[config.mk]
export PLATFORM = asap7
export DESIGN_NAME = pbit_update
export DESIGN_NICKNAME = d
export VERILOG_FILES = /design/src/rtl/pbit_update.sv
export SDC_FILE = /design/constraint.sdc
export NUM_CORES = 1
export LEC_CHECK = 0
export BUFFER_PORTS_ARGS = -buffer_cell BUFx2_ASAP7_75t_R
export CAP_MARGIN = 20
export CELL_PAD_IN_SITES_DETAIL_PLACEMENT = 1
export CELL_PAD_IN_SITES_GLOBAL_PLACEMENT = 1
export CORE_ASPECT_RATIO = 2
export CORE_UTILIZATION = 30
export CORNER = TC
export DETAILED_ROUTE_END_ITERATION = 7
export MAX_ROUTING_LAYER = M5
export PLACE_DENSITY = 0.63
export SLEW_MARGIN = 30
export SYNTH_ARGS = -nofsm -noshare
export SYNTH_HDL_FRONTEND = slang
export SYNTH_SLANG_ARGS = --single-unit
[constraint.sdc]
# times in ps, capacitances in fF
create_clock -name clk -period 750 [get_ports clk]
set_clock_uncertainty 5 [all_clocks]
set_input_delay 75 -clock clk [delete_from_list [all_inputs] [get_ports clk]]
set_output_delay 75 -clock clk [all_outputs]
set_load 0.5 [all_outputs]
[src/rtl/pbit_update.sv]
// ---------------------------------------------------------------------------
// pbit_update
//   Stochastic p-bit update cell. Each update_en request samples the signed
//   input current and a signed 8-bit random value from a 16-bit Galois LFSR.
//   Two cycles later it writes p_out = (clamp(8*I) + r >= 0) and pulses
//   p_valid. The datapath is fully pipelined, so back-to-back requests are
//   accepted. flip_count is a saturating count of p_out value changes.
//
// Ports
//   clk         system clock, rising edge
//   rst_n       asynchronous active-low reset
//   I_in        signed input current, WEIGHT_PRECISION bits
//   update_en   request one stochastic update using the current I_in
//   seed_load   load seed_in into the LFSR (0 maps to 16'hACE1)
//   seed_in     new LFSR seed
//   p_out       registered p-bit (1 = +1, 0 = -1)
//   p_valid     one-cycle pulse after each p_out write
//   flip_count  saturating count of p_out changes
// ---------------------------------------------------------------------------
module pbit_update #(
   parameter int          WEIGHT_PRECISION = 6,
   parameter logic [15:0] SEED             = 16'hACE1
) (
   input  logic                               clk,
   input  logic                               rst_n,
   input  logic signed [WEIGHT_PRECISION-1:0] I_in,
   input  logic                               update_en,
   input  logic                               seed_load,
   input  logic [15:0]                        seed_in,
   output logic                               p_out,
   output logic                               p_valid,
   output logic [7:0]                         flip_count
);

   // Working width: wide enough for 8*I without overflow and at least 10 bits
   // so that t + r (range -256..255) never wraps.
   localparam int SW = (WEIGHT_PRECISION + 4 > 10) ? WEIGHT_PRECISION + 4 : 10;

   logic [15:0]                        lfsr;
   logic [15:0]                        lfsr_step;
   logic signed [WEIGHT_PRECISION-1:0] i_reg;
   logic [7:0]                         r_reg;
   logic                               s1_valid;

   logic signed [SW-1:0] scaled;
   logic signed [SW-1:0] t_clamp;
   logic signed [SW-1:0] r_ext;
   logic signed [SW-1:0] sum;
   logic                 p_next;

   assign lfsr_step = (lfsr >> 1) ^ (lfsr[0] ? 16'hB400 : 16'h0000);

   always_ff @(posedge clk or negedge rst_n) begin
      if (!rst_n) begin
         lfsr <= SEED;
      end else if (seed_load) begin
         lfsr <= (seed_in == 16'h0000) ? 16'hACE1 : seed_in;
      end else if (update_en) begin
         lfsr <= lfsr_step;
      end
   end

   // Stage 1: capture the operands. r comes from the LFSR value before this
   // edge, so a simultaneous seed_load does not affect the current request.
   always_ff @(posedge clk or negedge rst_n) begin
      if (!rst_n) begin
         i_reg    <= '0;
         r_reg    <= '0;
         s1_valid <= 1'b0;
      end else begin
         s1_valid <= update_en;
         if (update_en) begin
            i_reg <= I_in;
            r_reg <= lfsr[7:0];
         end
      end
   end

   always_comb begin
      scaled  = $signed({{(SW-WEIGHT_PRECISION){i_reg[WEIGHT_PRECISION-1]}}, i_reg}) <<< 3;
      t_clamp = scaled;
      if (scaled > $signed(SW'(128))) begin
         t_clamp = $signed(SW'(128));
      end else if (scaled < -$signed(SW'(128))) begin
         t_clamp = -$signed(SW'(128));
      end
      r_ext  = $signed({{(SW-8){r_reg[7]}}, r_reg});
      sum    = t_clamp + r_ext;
      p_next = ~sum[SW-1];
   end

   // Stage 2: write p_out, raise p_valid for the following cycle, count flips.
   always_ff @(posedge clk or negedge rst_n) begin
      if (!rst_n) begin
         p_out      <= 1'b0;
         p_valid    <= 1'b0;
         flip_count <= 8'd0;
      end else begin
         p_valid <= s1_valid;
         if (s1_valid) begin
            p_out <= p_next;
            if ((p_next != p_out) && (flip_count != 8'hFF)) begin
               flip_count <= flip_count + 8'd1;
            end
         end
      end
   end

endmodule

Yosys cells after proc, flatten, opt, wreduce, memory -nomap -nowiden. Cells that the tools add are included.

Register bits: 41. Word-level logic and storage cells: 25. Input bits: 26. Output and inout bits: 10.

Magnitude comparators: 2. $add $sub $neg: 2. Bitwise gates (word level): 2. Mux-type cells: 6. Reductions and logical operators: 4. Eq/ne operators: 2.

Operator list (count): 16-bit two-way mux (4); 10-bit two-way mux (2); 16-bit logical NOT (1); 15-bit by 16-bit bitwise XOR with 16-bit output (1); 10-bit by 8-bit adder with 10-bit output (1); 9-bit > comparator (second input constant) (1); 9-bit by 8-bit < comparator with 1-bit output (second input constant) (1); 8-bit by 1-bit adder with 8-bit output (second input constant) (1); 8-bit != test (second input constant) (1); 2-bit AND reduction (1); 2-bit nonzero test (1); 1-bit logical AND (1); 1-bit != test (1); 1-bit inverter (1).

Longest topological paths before layout. Gate-level depths: netlist (run 1).

Word-level depth: 8. Gate-level depth with buffers: 7. Mapped depth without buffers: 6.

Worst setup path after synthesis (run 1). OpenSTA, ideal clock, no wires.

Path kind: reg2reg. Start: register i_reg[1]. End: register flip_count[3]. Buffers on the path: 1. Stages on the path, launching flop included: 8. Period minus slack after synthesis: 282.2 ps. Arrival time: 248.6 ps. Setup slack: 467.8 ps. Library setup time: 28.6 ps. Data required time: 716.4 ps. Cells stage by stage: DFFASRHQNx1 > OA22x2 > OAI22x1 > AND4x2 > OR5x1 > BUFx6f > AND4x2 > XNOR2x1.

Word-level cells in the longest chain between the ends: 8. Elaborated cells between the ends (all ways): 9. Classes of those cells: add/sub (1); order compare (2); eq/ne (1); mux (2); bitwise (1); reduce/logical (2).

RTL lines: start, declared (RTL line 41) `logic signed [WEIGHT_PRECISION-1:0] i_reg;`; start signal, assigned (RTL line 73) `i_reg <= I_in;`; 9-bit by 8-bit < comparator with 1-bit output (RTL line 84) `end else if (scaled < -$signed(SW'(128))) begin`; 10-bit two-way mux (RTL line 84); 10-bit two-way mux * (RTL line 82) `if (scaled > $signed(SW'(128))) begin`; 10-bit by 8-bit adder with 10-bit output * (RTL line 88) `sum = t_clamp + r_ext;`; 1-bit inverter * (RTL line 89) `p_next = ~sum[SW-1];`; 1-bit != test * (RTL line 102) `if ((p_next != p_out) && (flip_count != 8'hFF)) begin`; 1-bit logical AND * (RTL line 102); 2-bit AND reduction (no line) *; end signal, assigned (RTL line 103) `flip_count <= flip_count + 8'd1;`; end, declared (RTL line 32) `output logic [7:0] flip_count`.

Mark *: on every way between the ends. The rest lies on a longest branch, timed or not. A chain may end at the register's enable or synchronous reset.

Final worst setup path (run 1).
Start: register i_reg[4]. End: register flip_count[0].

The elaborated chain is that of the path after synthesis.

==> metrics.log, run 1 <==
INFO  metric firstDrtPassIters = 2
INFO  metric hold_buffers = 0
INFO  metric pin_count_of_the_biggest_net_entering_global_routing = 39
INFO  metric ioPinCount = 36
INFO  metric max-vdd-ir-drop = 0.795 mV
INFO  metric syn_area = 29.0 um2
INFO  metric cp_max_fo = 9
INFO  metric overall_fraction_of_global_route_tracks_in_use = 7.12%
INFO  metric ctsHtreeMaxLevel = 2
INFO  metric dr_total_vias = 1958
INFO  metric yosysTopAreaCellShare = 49.6%
INFO  metric worstSetupEndpointType = flop
INFO  metric path_clk_slew = 26 ps
INFO  metric global_route.overflow_total = 0
INFO  metric area.growth.synth_to_final = 25.2%
INFO  metric top_flip_flop_cell_by_instance_count_after_synthesis = DFFASRHQNx1
INFO  metric start_util = 30.5%
INFO  metric fin_ws = 446 ps
INFO  metric timing.critical_path.cells = INVx2 -> AO21x2 -> OA211x2 -> OR5x1 -> AND2x4 -> XNOR2x1
INFO  metric data_required_time_of_the_critical_path = 784 ps
INFO  metric routed_wl = 584 um
INFO  metric power_frac_seq = 46.5%
INFO  metric insertion_delay = 57 ps
INFO  metric worst_slew_pin_slew = 193 ps
INFO  metric tritoncts_clock_tree = built
INFO  metric ys_seq_area_share = 49.6%
INFO  metric count_of_buffers_inserted_at_the_top_level_ports = 35
INFO  metric net_switching_component_of_the_power = 0.0548 mW
INFO  metric p_int = 0.102 mW
INFO  metric wl_per_cell = 1.56 um
INFO  metric static-leakage-power = 21.7 nW
INFO  metric path_type_of_the_worst_setup_path = reg -> reg
INFO  metric status = completed
INFO  metric first_iter_violations = 52
INFO  metric largest_register_ff_count = 16
INFO  metric timing.final.max_slew_violations = 0
INFO  metric place_hpwl = 451 um
INFO  metric coreArea = 95.2 um2
INFO  metric critical_path.startpoint_type = flop
INFO  metric critPathArrivalTime = 338 ps
INFO  metric p_comb_share = 30.4%
INFO  metric route.detailed.drc = 0
INFO  metric worst_path_largest_cell_delay = 77 ps
INFO  metric power.share.clock = 23.1%
INFO  metric antenna_cells = 0
INFO  metric clockRootBuffer = BUFx4
INFO  metric grt_setup_unrepaired = false
INFO  metric cts_max_path_buffers = 2
INFO  metric finalSetupViolCount = 0
INFO  metric yosys.area.top_type = DFFASRHQNx1
INFO  metric yosys_register_bits = 38
INFO  metric synthCells = 199
INFO  metric die_y = 15.9 um
INFO  metric synth_top_cells_by_area = DFFASRHQNx1 (50%), AO21x1 (7.5%), NAND2x1 (6.6%), OA21x2 (6.3%), INVx1 (4.1%)
INFO  metric fmax = 3290 MHz
INFO  metric hold_violations = 0
INFO  metric fin_crit_sh = 40.5%
INFO  metric sum_neg_setup_slack = 0 ps
INFO  metric post_cts.repair.setup_buffers = 0
INFO  metric pd_cells = 4320 mW/mm2
INFO  metric worst_setup_slack_before_clock_tree_synthesis = 398 ps
INFO  metric first_global_vias = 2093
INFO  metric power.switching_fraction = 35.0%
INFO  metric tritoncts_buffers = 5
INFO  metric yosysUniqueCellTypes = 32
INFO  metric mostFrequentLayoutCells = DFFASRHQNx1 (38), TIEHIx1 (38), BUFx2 (35)
INFO  metric die-width = 8.96 um
INFO  metric num_rows = 51
INFO  metric place.gp.congestion = 0.555
INFO  metric design.die.area = 142 um2
INFO  metric cts-resized-gates = 0
INFO  metric grt_first_pass_wirelength = 955 um
INFO  metric antenna_left = 0
INFO  metric rel_slew_slack = 39.6%
INFO  metric final_critical_path_required_period = 304 ps
INFO  metric hold_path_class = in -> reg
INFO  metric drive_above_1_share = 34.6%
INFO  metric synthesis.yosys.warnings = 1
INFO  metric layout.nets = 297
INFO  metric postSynth.asyncResetShare = 100%
INFO  metric cpMaxStageDelayCell = OR5x1
INFO  metric vias_per_cell = 5.24
INFO  metric synth.avg_cell_area = 0.146 um2
INFO  metric clock-sinks = 38
INFO  metric number_of_max_cap_violations = 0
-- path summary, 6_finish.rpt --
kind	from	to	slack, ps	depth (start not counted)
max	i_reg[4]	flip_count[0]	446	6
min	I_in[0]	i_reg[0]	29	2
max reg2reg	i_reg[4]	flip_count[0]	446	6
min reg2reg	flip_count[3]	flip_count[3]	58	1
max in group asynchronous	rst_n	lfsr[0]	610	1
min in group asynchronous	rst_n	p_out	41	1
-- critical path: cells and delay by family, from the launching register on --
family          cells  cell delay (ps)
xor+xnor            1               13
buf+inv             1               13
compound gates      2               69
simple gates        2              116
flops               1               69
-- cell families after synthesis --
group           synth area share [%]
buf+inv                         6.53
compound gates                  22.3
simple gates                    17.4
flops                           49.6
other cells                    0.151
xor+xnor                        4.07
-- per-stage QoR --
stage          instance area [um2]  power [mW]  util [%]  cells  hold WS (ps)
2_1_floorplan                 30.6       0.110         -    236          43.3
3_3_place_gp                  35.6       0.122      37.4    366          56.8
3_5_place_dp                  35.6       0.123      37.4    366          59.1
4_1_cts                       36.3       0.159      38.2    374          26.6
5_1_grt                       36.3       0.163      38.2    374          25.6
6_report                      36.3       0.157      38.2    374          29.0
-- layer usage --
metal / routed length, um / part of all wire, % / up-vias / GRT usage, %
M7: 0 / 0 / - / -
M5: 23 / 3.9 / 0 / 2.29
M2: 195 / 33 / 1113 / 9.13
M6: 0 / 0 / 0 / -
M3: 336 / 58 / 61 / 13.1
M4: 28 / 4.8 / 21 / 1.66
M1: - / - / 763 / -
-- cell type report --
cell class,count,area (um2)
clock inverters,3,0.248
well taps,102,2.97
tie cells,38,1.66
repair buffers,35,2.55
fillers,613,58.8
clock buffers,5,0.510
flip-flops and latches,38,14.4
multi-input cells,124,12.7
inverters,29,1.31
-- synthesized netlist by cell type, types with 3 or more instances --
cell type,number
AO21x1,25
INVx1,27
XNOR2x1,4
OR4x1,3
AND2x2,8
NOR2x1,7
DFFASRHQNx1,38
AOI21x1,4
NAND2x1,22
OA21x2,18
BUFx2,6
OR5x1,3
OA211x2,10
-- power by group through the flow --
stage                     clock [mW]  sequential, mW  combinational (mW)
after floorplan                    0          0.0730              0.0370
after global placement             0          0.0742              0.0478
after detailed placement           0          0.0745              0.0481
after CTS                     0.0375          0.0730              0.0483
after global routing          0.0387          0.0737              0.0505
final                         0.0362          0.0729              0.0478
Note: power is estimated with default switching activity, not from simulation.
==> run 2: changes to the inputs <==
--- a/config.mk
+++ b/config.mk
@@ -5,6 +5,7 @@
 export SDC_FILE = /design/constraint.sdc
 export NUM_CORES = 1
 export LEC_CHECK = 0
+export ABC_AREA = 1
 export BUFFER_PORTS_ARGS = -buffer_cell BUFx2_ASAP7_75t_R
 export CAP_MARGIN = 20
 export CELL_PAD_IN_SITES_DETAIL_PLACEMENT = 1
==> constraint.sdc (replaced) <==
# times in ps, capacitances in fF
create_clock -name clk -period 300 [get_ports clk]
set_clock_uncertainty 5 [all_clocks]
set_input_delay 30 -clock clk [delete_from_list [all_inputs] [get_ports clk]]
set_output_delay 30 -clock clk [all_outputs]
set_load 0.5 [all_outputs]
==> metrics.log, run 2 <==
INFO  metric hold_violations = 0 (unchanged)
INFO  metric ctsHtreeMaxLevel = 2 (unchanged)
INFO  metric routed_wl = 613 um (was 584 um)
INFO  metric fin_ws = 25.1 ps (was 446 ps)
INFO  metric start_util = 30.8% (was 30.5%)
INFO  metric yosys_register_bits = 38 (unchanged)
INFO  metric dr_total_vias = 2103 (was 1958)
INFO  metric sum_neg_setup_slack = 0 ps (unchanged)
INFO  metric path_clk_slew = 23 ps (was 26 ps)
INFO  metric top_flip_flop_cell_by_instance_count_after_synthesis = DFFASRHQNx1 (unchanged)
INFO  metric postSynth.asyncResetShare = 100% (unchanged)
INFO  metric fillerInstances = 666 (was 613)
INFO  metric grt_first_pass_wirelength = 1050 um (was 955 um)
INFO  metric num_rows = 53 (was 51)
INFO  metric post_cts.repair.setup_buffers = 0 (unchanged)
INFO  metric cpMaxStageDelayCell = DFFASRHQNx1 (was OR5x1)
INFO  metric synth_top_cells_by_area = DFFASRHQNx1 (45%), AO21x1 (9.0%), NOR2x1 (7.1%), XOR2x2 (5.0%), AO22x1 (4.5%) (was DFFASRHQNx1 (50%), AO21x1 (7.5%), NAND2x1 (6.6%), OA21x2 (6.3%), INVx1 (4.1%))
INFO  metric status = completed (unchanged)
INFO  metric r2r-start = flip_count[0] (was i_reg[4])
INFO  metric data_required_time_of_the_critical_path = 347 ps (was 784 ps)
INFO  metric insertion_delay = 58 ps (was 57 ps)
INFO  metric first_global_vias = 2254 (was 2093)
INFO  metric worst_slew_pin_slew = 144 ps (was 193 ps)
INFO  metric path_type_of_the_worst_setup_path = reg -> reg (unchanged)
INFO  metric pd_cells = 9820 mW/mm2 (was 4320 mW/mm2)
INFO  metric wl_per_cell = 1.47 um (was 1.56 um)
INFO  metric post_synth_most_frequent_cells = DFFASRHQNx1 (38), AO21x1 (33), INVx1 (33) (was DFFASRHQNx1 (38), INVx1 (27), AO21x1 (25))
INFO  metric tritoncts_buffers = 5 (unchanged)
INFO  metric ys_seq_area_share = 44.8% (was 49.6%)
INFO  metric overall_fraction_of_global_route_tracks_in_use = 6.95% (was 7.12%)
INFO  metric place.gp.congestion = 0.594 (was 0.555)
INFO  metric drive_above_1_share = 28.9% (was 34.6%)
INFO  metric mostFrequentLayoutCells = BUFx2 (49), DFFASRHQNx1 (38), TIEHIx1 (38) (was DFFASRHQNx1 (38), TIEHIx1 (38), BUFx2 (35))
INFO  metric route.layer.m2.wl = 208 um (was 195 um)
INFO  metric rel_slew_slack = 54.9% (was 39.6%)
INFO  metric yosysTopAreaCellShare = 44.8% (was 49.6%)
INFO  metric first_iter_violations = 20 (was 52)
INFO  metric timing.final.max_slew_violations = 0 (unchanged)
INFO  metric cts_max_path_buffers = 2 (unchanged)
INFO  metric synthCells = 221 (was 199)
INFO  metric vias_per_cell = 5.04 (was 5.24)
INFO  metric clock-sinks = 38 (unchanged)
INFO  metric max-vdd-ir-drop = 2.00 mV (was 0.795 mV)
INFO  metric global_route.overflow_total = 0 (unchanged)
INFO  metric place_hpwl = 490 um (was 451 um)
INFO  metric fmax = 3640 MHz (was 3290 MHz)
INFO  metric critPathArrivalTime = 321 ps (was 338 ps)
INFO  metric pin_count_of_the_biggest_net_entering_global_routing = 28 (was 39)
INFO  metric tritoncts_clock_tree = built (unchanged)
INFO  metric routed-wl-m4 = 29 um (was 28 um)
INFO  metric coreArea = 104 um2 (was 95.2 um2)
INFO  metric yosys.area.top_type = DFFASRHQNx1 (unchanged)
INFO  metric worstSetupEndpointType = flop (unchanged)
INFO  metric critical_register_to_register_path_endpoint = flip_count[6] (was flip_count[0])
INFO  metric worst_setup_slack_before_clock_tree_synthesis = 27.4 ps (was 398 ps)
INFO  metric route.detailed.drc = 0 (unchanged)
INFO  metric hold_path_class = in -> async (was in -> reg)
INFO  metric antenna_cells = 0 (unchanged)
INFO  metric worstRegToRegCells = 8 (was 6)
INFO  metric timing.critical_path.cells = NOR2x2 -> NAND3x2 -> NOR3x2 -> AOI21x1 -> BUFx3 -> INVx5 -> OAI21x1 -> NAND2x2 (was INVx2 -> AO21x2 -> OA211x2 -> OR5x1 -> AND2x4 -> XNOR2x1)
INFO  metric count_of_buffers_inserted_at_the_top_level_ports = 35 (unchanged)
INFO  metric clockRootBuffer = BUFx4 (unchanged)
INFO  metric firstDrtPassIters = 2 (unchanged)
INFO  metric route.m3.wl = 357 um (was 336 um)
INFO  metric layout.nets = 336 (was 297)
INFO  metric fin_crit_sh = 91.6% (was 40.5%)
INFO  metric synth.avg_cell_area = 0.145 um2 (was 0.146 um2)
INFO  metric r2r_setup_slack = 25 ps (was 446 ps)
INFO  metric cpLargestDelayFamily = simple AND/OR/NAND/NOR gates (unchanged)
INFO  metric final_critical_path_required_period = 275 ps (was 304 ps)
INFO  metric die_y = 16.6 um (was 15.9 um)
INFO  metric worst_path_buf_inv = 2 (was 1)
INFO  metric syn_area = 32.1 um2 (was 29.0 um2)
INFO  metric mostFrequentLayoutCell = BUFx2
INFO  metric ioPinCount = 36 (unchanged)
INFO  metric area.growth.synth_to_final = 27.3% (was 25.2%)
INFO  metric cp_max_fo = 6 (was 9)
INFO  metric finalSetupViolCount = 0 (unchanged)
INFO  metric grt_setup_unrepaired = false (unchanged)
INFO  metric worst_path_largest_cell_delay = 79 ps (was 77 ps)
INFO  metric largest_register_ff_count = 16 (unchanged)
INFO  metric static-leakage-power = 23.8 nW (was 21.7 nW)
INFO  metric die-width = 9.32 um (was 8.96 um)
INFO  metric number_of_max_cap_violations = 0 (unchanged)
INFO  metric antenna_left = 0 (unchanged)
INFO  metric synthesis.yosys.warnings = 1 (unchanged)
INFO  metric synth.most_common_cell = DFFASRHQNx1 (unchanged)
INFO  metric critical_path.startpoint_type = flop (unchanged)
INFO  metric yosysUniqueCellTypes = 22 (was 32)
INFO  metric design.die.area = 155 um2 (was 142 um2)
-- run 2: kinds of logic after synthesis --
group                  Yosys count  share of synthesized area [%]
AO/OA/AOI/OAI                   67                           22.2
XOR/XNOR                        10                           4.99
flip-flops                      38                           44.8
other                            1                          0.136
AND/OR/NAND/NOR                 63                           21.0
buffers and inverters           42                           6.85
-- run 2: cell type report --
type	count	area [um2]	share of cell area (%)
Clock buffer	6	0.583	1.42
Clock inverter	2	0.160	0.392
Inverter	35	1.69	4.13
Multi-Input combinational cell	140	15.5	37.9
Sequential cell	38	14.4	35.2
Tap cell	106	3.09	7.55
Tie cell	38	1.66	4.06
Timing Repair Buffer	52	3.85	9.40
-- run 2: stage by stage --
step                hold slack, ps  instances  total power [mW]  utilization, %  area (um2)
CTS                         0.0801        414             0.406            39.0        40.7
floorplan                    -1.67        258             0.283               -        33.8
finish                        1.29        417             0.402            39.2        40.9
global placement              48.9        396             0.313            37.6        39.2
global route                 0.284        417             0.421            39.2        40.9
detailed placement            48.9        396             0.314            37.6        39.2
-- run 2: metal layers --
layer  GRT usage [%]  share of wire [%]
M4              1.58                4.7
M7                 -                  0
M6                 -                  0
M5              2.08                2.8
M3              12.5                 58
M2              9.45                 34
-- run 2: repair_timing --
item	CTS	global route
endpoints found under the hold margin	27	3
hold buffers	10	3
setup endpoints to repair	0	0
gates resized for setup	0	0
-- run 2: report_power, final --
part | leakage [nW] | switching [mW] | total, mW | internal [mW]
Sequential | 6.41 | 0.0215 | 0.164 | 0.142
Clock | 0.844 | 0.0535 | 0.0899 | 0.0364
Combinational | 16.5 | 0.0779 | 0.148 | 0.0704
Total | 23.8 | 0.153 | 0.402 | 0.249
-- run 2: worst max path at each step --
| stage | end | cells past startpoint | slack (ps) | start |
|---|---|---|---|---|
| global route | flip_count[6] | 8 | 12 | flip_count[0] |
| CTS | flip_count[6] | 8 | 25 | flip_count[0] |
| detailed placement | flip_count[3] | 8 | 27 | flip_count[0] |
| floorplan | flip_count[0] | 6 | 19 | flip_count[0] |
| finish | flip_count[6] | 8 | 25 | flip_count[0] |
| global placement | flip_count[2] | 8 | 31 | flip_count[0] |
==> run 3: changes to the inputs <==
--- a/config.mk
+++ b/config.mk
@@ -5,7 +5,7 @@
 export SDC_FILE = /design/constraint.sdc
 export NUM_CORES = 1
 export LEC_CHECK = 0
-export ABC_AREA = 1
+export ABC_AREA = 0
 export BUFFER_PORTS_ARGS = -buffer_cell BUFx2_ASAP7_75t_R
 export CAP_MARGIN = 20
 export CELL_PAD_IN_SITES_DETAIL_PLACEMENT = 1
==> metrics.log, run 3 (synthesis results as in run 1) <==
INFO  metric dr_total_vias = 2015 (was 2103)
INFO  metric clockRootBuffer = BUFx4 (unchanged)
INFO  metric r2r-start = i_reg[4] (was flip_count[0])
INFO  metric ctsHtreeMaxLevel = 2 (unchanged)
INFO  metric worstRegToRegCells = 7 (was 8)
INFO  metric global_route.overflow_total = 0 (unchanged)
INFO  metric antenna_left = 0 (unchanged)
INFO  metric vias_per_cell = 5.01 (was 5.04)
INFO  metric cpMaxStageDelayCell = OR5x2 (was DFFASRHQNx1)
INFO  metric number_of_max_cap_violations = 0 (unchanged)
INFO  metric rel_slew_slack = 42.5% (was 54.9%)
INFO  metric pin_count_of_the_biggest_net_entering_global_routing = 39 (was 28)
INFO  metric drive_above_1_share = 41.0% (was 28.9%)
INFO  metric postLayoutCellArea = 38.6 um2 (was 40.9 um2)
INFO  metric num_rows = 51 (was 53)
INFO  metric hold_path_class = in -> async (unchanged)
INFO  metric layout.nets = 325 (was 336)
INFO  metric place_hpwl = 446 um (was 490 um)
INFO  metric critical_path_sink = flip_count[6] (unchanged)
INFO  metric placed_area = 36.1 um2 (was 39.2 um2)
INFO  metric grt_setup_unrepaired = false (unchanged)
INFO  metric multi_input_area = 12.7 um2 (was 15.5 um2)
INFO  metric mostFrequentLayoutCells = BUFx2 (57), DFFASRHQNx1 (38), TIEHIx1 (38) (was BUFx2 (49), DFFASRHQNx1 (38), TIEHIx1 (38))
INFO  metric antenna_cells = 0 (unchanged)
INFO  metric hold_violations = 0 (unchanged)
INFO  metric cp_max_fo = 7 (was 6)
INFO  metric count_of_buffers_inserted_at_the_top_level_ports = 35 (unchanged)
INFO  metric fin_worst_hold_slack = 0.773 ps (was 1.29 ps)
INFO  metric max-vdd-ir-drop = 2.33 mV (was 2.00 mV)
INFO  metric area.growth.synth_to_final = 32.8% (was 27.3%)
INFO  metric largest_register_ff_count = 16 (unchanged)
INFO  metric r2r_setup_slack = 7 ps (was 25 ps)
INFO  metric worst_slew_pin_slew = 184 ps (was 144 ps)
INFO  metric fmax = 3410 MHz (was 3640 MHz)
INFO  metric ff_latch_area = 14.4 um2 (unchanged)
INFO  metric path_type_of_the_worst_setup_path = reg -> reg (unchanged)
INFO  metric design.die.area = 142 um2 (was 155 um2)
INFO  metric status = completed (unchanged)
INFO  metric critical_path_depth = 7 (was 8)
INFO  metric first_iter_violations = 27 (was 20)
INFO  metric final_core_utilization = 40.5% (was 39.2%)
INFO  metric insertion_delay = 56 ps (was 58 ps)
INFO  metric worst_path_buf_inv = 2 (unchanged)
INFO  metric final_critical_path_required_period = 293 ps (was 275 ps)
INFO  metric tritoncts_clock_tree = built (unchanged)
INFO  metric worst_setup_path_startpoint = i_reg[4] (was flip_count[0])
INFO  metric tritoncts_buffers = 5 (unchanged)
INFO  metric place.gp.congestion = 0.577 (was 0.594)
INFO  metric pd_cells = 10800 mW/mm2 (was 9820 mW/mm2)
INFO  metric routed_wl = 587 um (was 613 um)
INFO  metric firstDrtPassIters = 3 (was 2)
INFO  metric clock-sinks = 38 (unchanged)
INFO  metric grt_first_pass_wirelength = 966 um (was 1050 um)
INFO  metric cpLargestDelayFamily = compound AO/OA/AOI/OAI gates (was simple AND/OR/NAND/NOR gates)
INFO  metric coreArea = 95.2 um2 (was 104 um2)
INFO  metric static-leakage-power = 23.9 nW (was 23.8 nW)
INFO  metric route.detailed.drc = 0 (unchanged)
INFO  metric mostFrequentLayoutCell = BUFx2 (unchanged)
INFO  metric critical_register_to_register_path_endpoint = flip_count[6] (unchanged)
INFO  metric ioPinCount = 36 (unchanged)
INFO  metric fillerInstances = 645 (was 666)
INFO  metric data_required_time_of_the_critical_path = 350 ps (was 347 ps)
INFO  metric worstSetupEndpointType = flop (unchanged)
INFO  metric first_global_vias = 2162 (was 2254)
INFO  metric sum_neg_setup_slack = 0 ps (unchanged)
INFO  metric die-width = 8.96 um (was 9.32 um)
INFO  metric timing.critical_path.cells = INVx2 -> AO21x2 -> OA211x2 -> OR5x2 -> BUFx3 -> AO21x1 -> OA21x2 (was NOR2x2 -> NAND3x2 -> NOR3x2 -> AOI21x1 -> BUFx3 -> INVx5 -> OAI21x1 -> NAND2x2)
INFO  metric start_util = 30.5% (was 30.8%)
INFO  metric die_y = 15.9 um (was 16.6 um)
INFO  metric critPathArrivalTime = 343 ps (was 321 ps)
INFO  metric wl_per_cell = 1.46 um (was 1.47 um)
INFO  metric timing.final.max_slew_violations = 0 (unchanged)
INFO  metric cts_max_path_buffers = 2 (unchanged)
INFO  metric critical_path.startpoint_type = flop (unchanged)
INFO  metric worst_path_largest_cell_delay = 69 ps (was 79 ps)
INFO  metric fin_crit_sh = 97.7% (was 91.6%)
INFO  metric path_clk_slew = 23 ps (about the same)
INFO  metric finalSetupViolCount = 0 (unchanged)
INFO  metric overall_fraction_of_global_route_tracks_in_use = 7.21% (was 6.95%)
[run 3: metrics by stage]
| step | cells | setup slack (ps) | power [mW] |
|---|---|---|---|
| floorplan | 236 | 17.8 | 0.275 |
| global placement | 372 | 6.85 | 0.319 |
| detailed placement | 372 | 1.73 | 0.320 |
| CTS | 400 | 0.484 | 0.420 |
| global route | 402 | 1.39 | 0.435 |
| finish | 402 | 7.01 | 0.415 |
[run 3: how the worst min path moves through the flow]
stage | cells past startpoint | slack (ps) | to | startpoint
CTS | 1 | 0.0005 | lfsr[9] | rst_n
finish | 1 | 0.8 | p_valid | rst_n
floorplan | 0 | -2 | lfsr[0] | rst_n
global placement | 2 | 49 | i_reg[0] | I_in[0]
detailed placement | 2 | 49 | i_reg[0] | I_in[0]
global route | 3 | 0.07 | i_reg[1] | I_in[1]
[run 3: per-layer routing]
layer  wire length [um]  GRT usage, %
M7                    0             -
M3                  342          13.4
M6                    0             -
M5                   27          2.73
M4                   37          1.84
M2                  180          8.51
[run 3: timing repair]
item                                    4_1_cts  5_1_grt
gates resized for setup                       0        1
setup buffers                                 0        0
endpoints found under the setup margin        0        1
hold buffers                                 20        2
endpoints found under the hold margin        20        2
[run 3: area by class of cell]
type / instances / share of cell area, %
sequential: 38 / 37.4
tap: 102 / 7.71
tie: 38 / 4.31
clock inverter: 2 / 0.378
inverter: 29 / 3.40
clock buffer: 6 / 1.78
multi-input combinational: 124 / 32.9
timing repair buffer: 63 / 12.1
[run 3: report_power, final]
part           total [mW]  internal, mW  switching [mW]
Clock              0.0956        0.0440          0.0516
Sequential          0.174         0.156          0.0180
Combinational       0.145        0.0788          0.0665
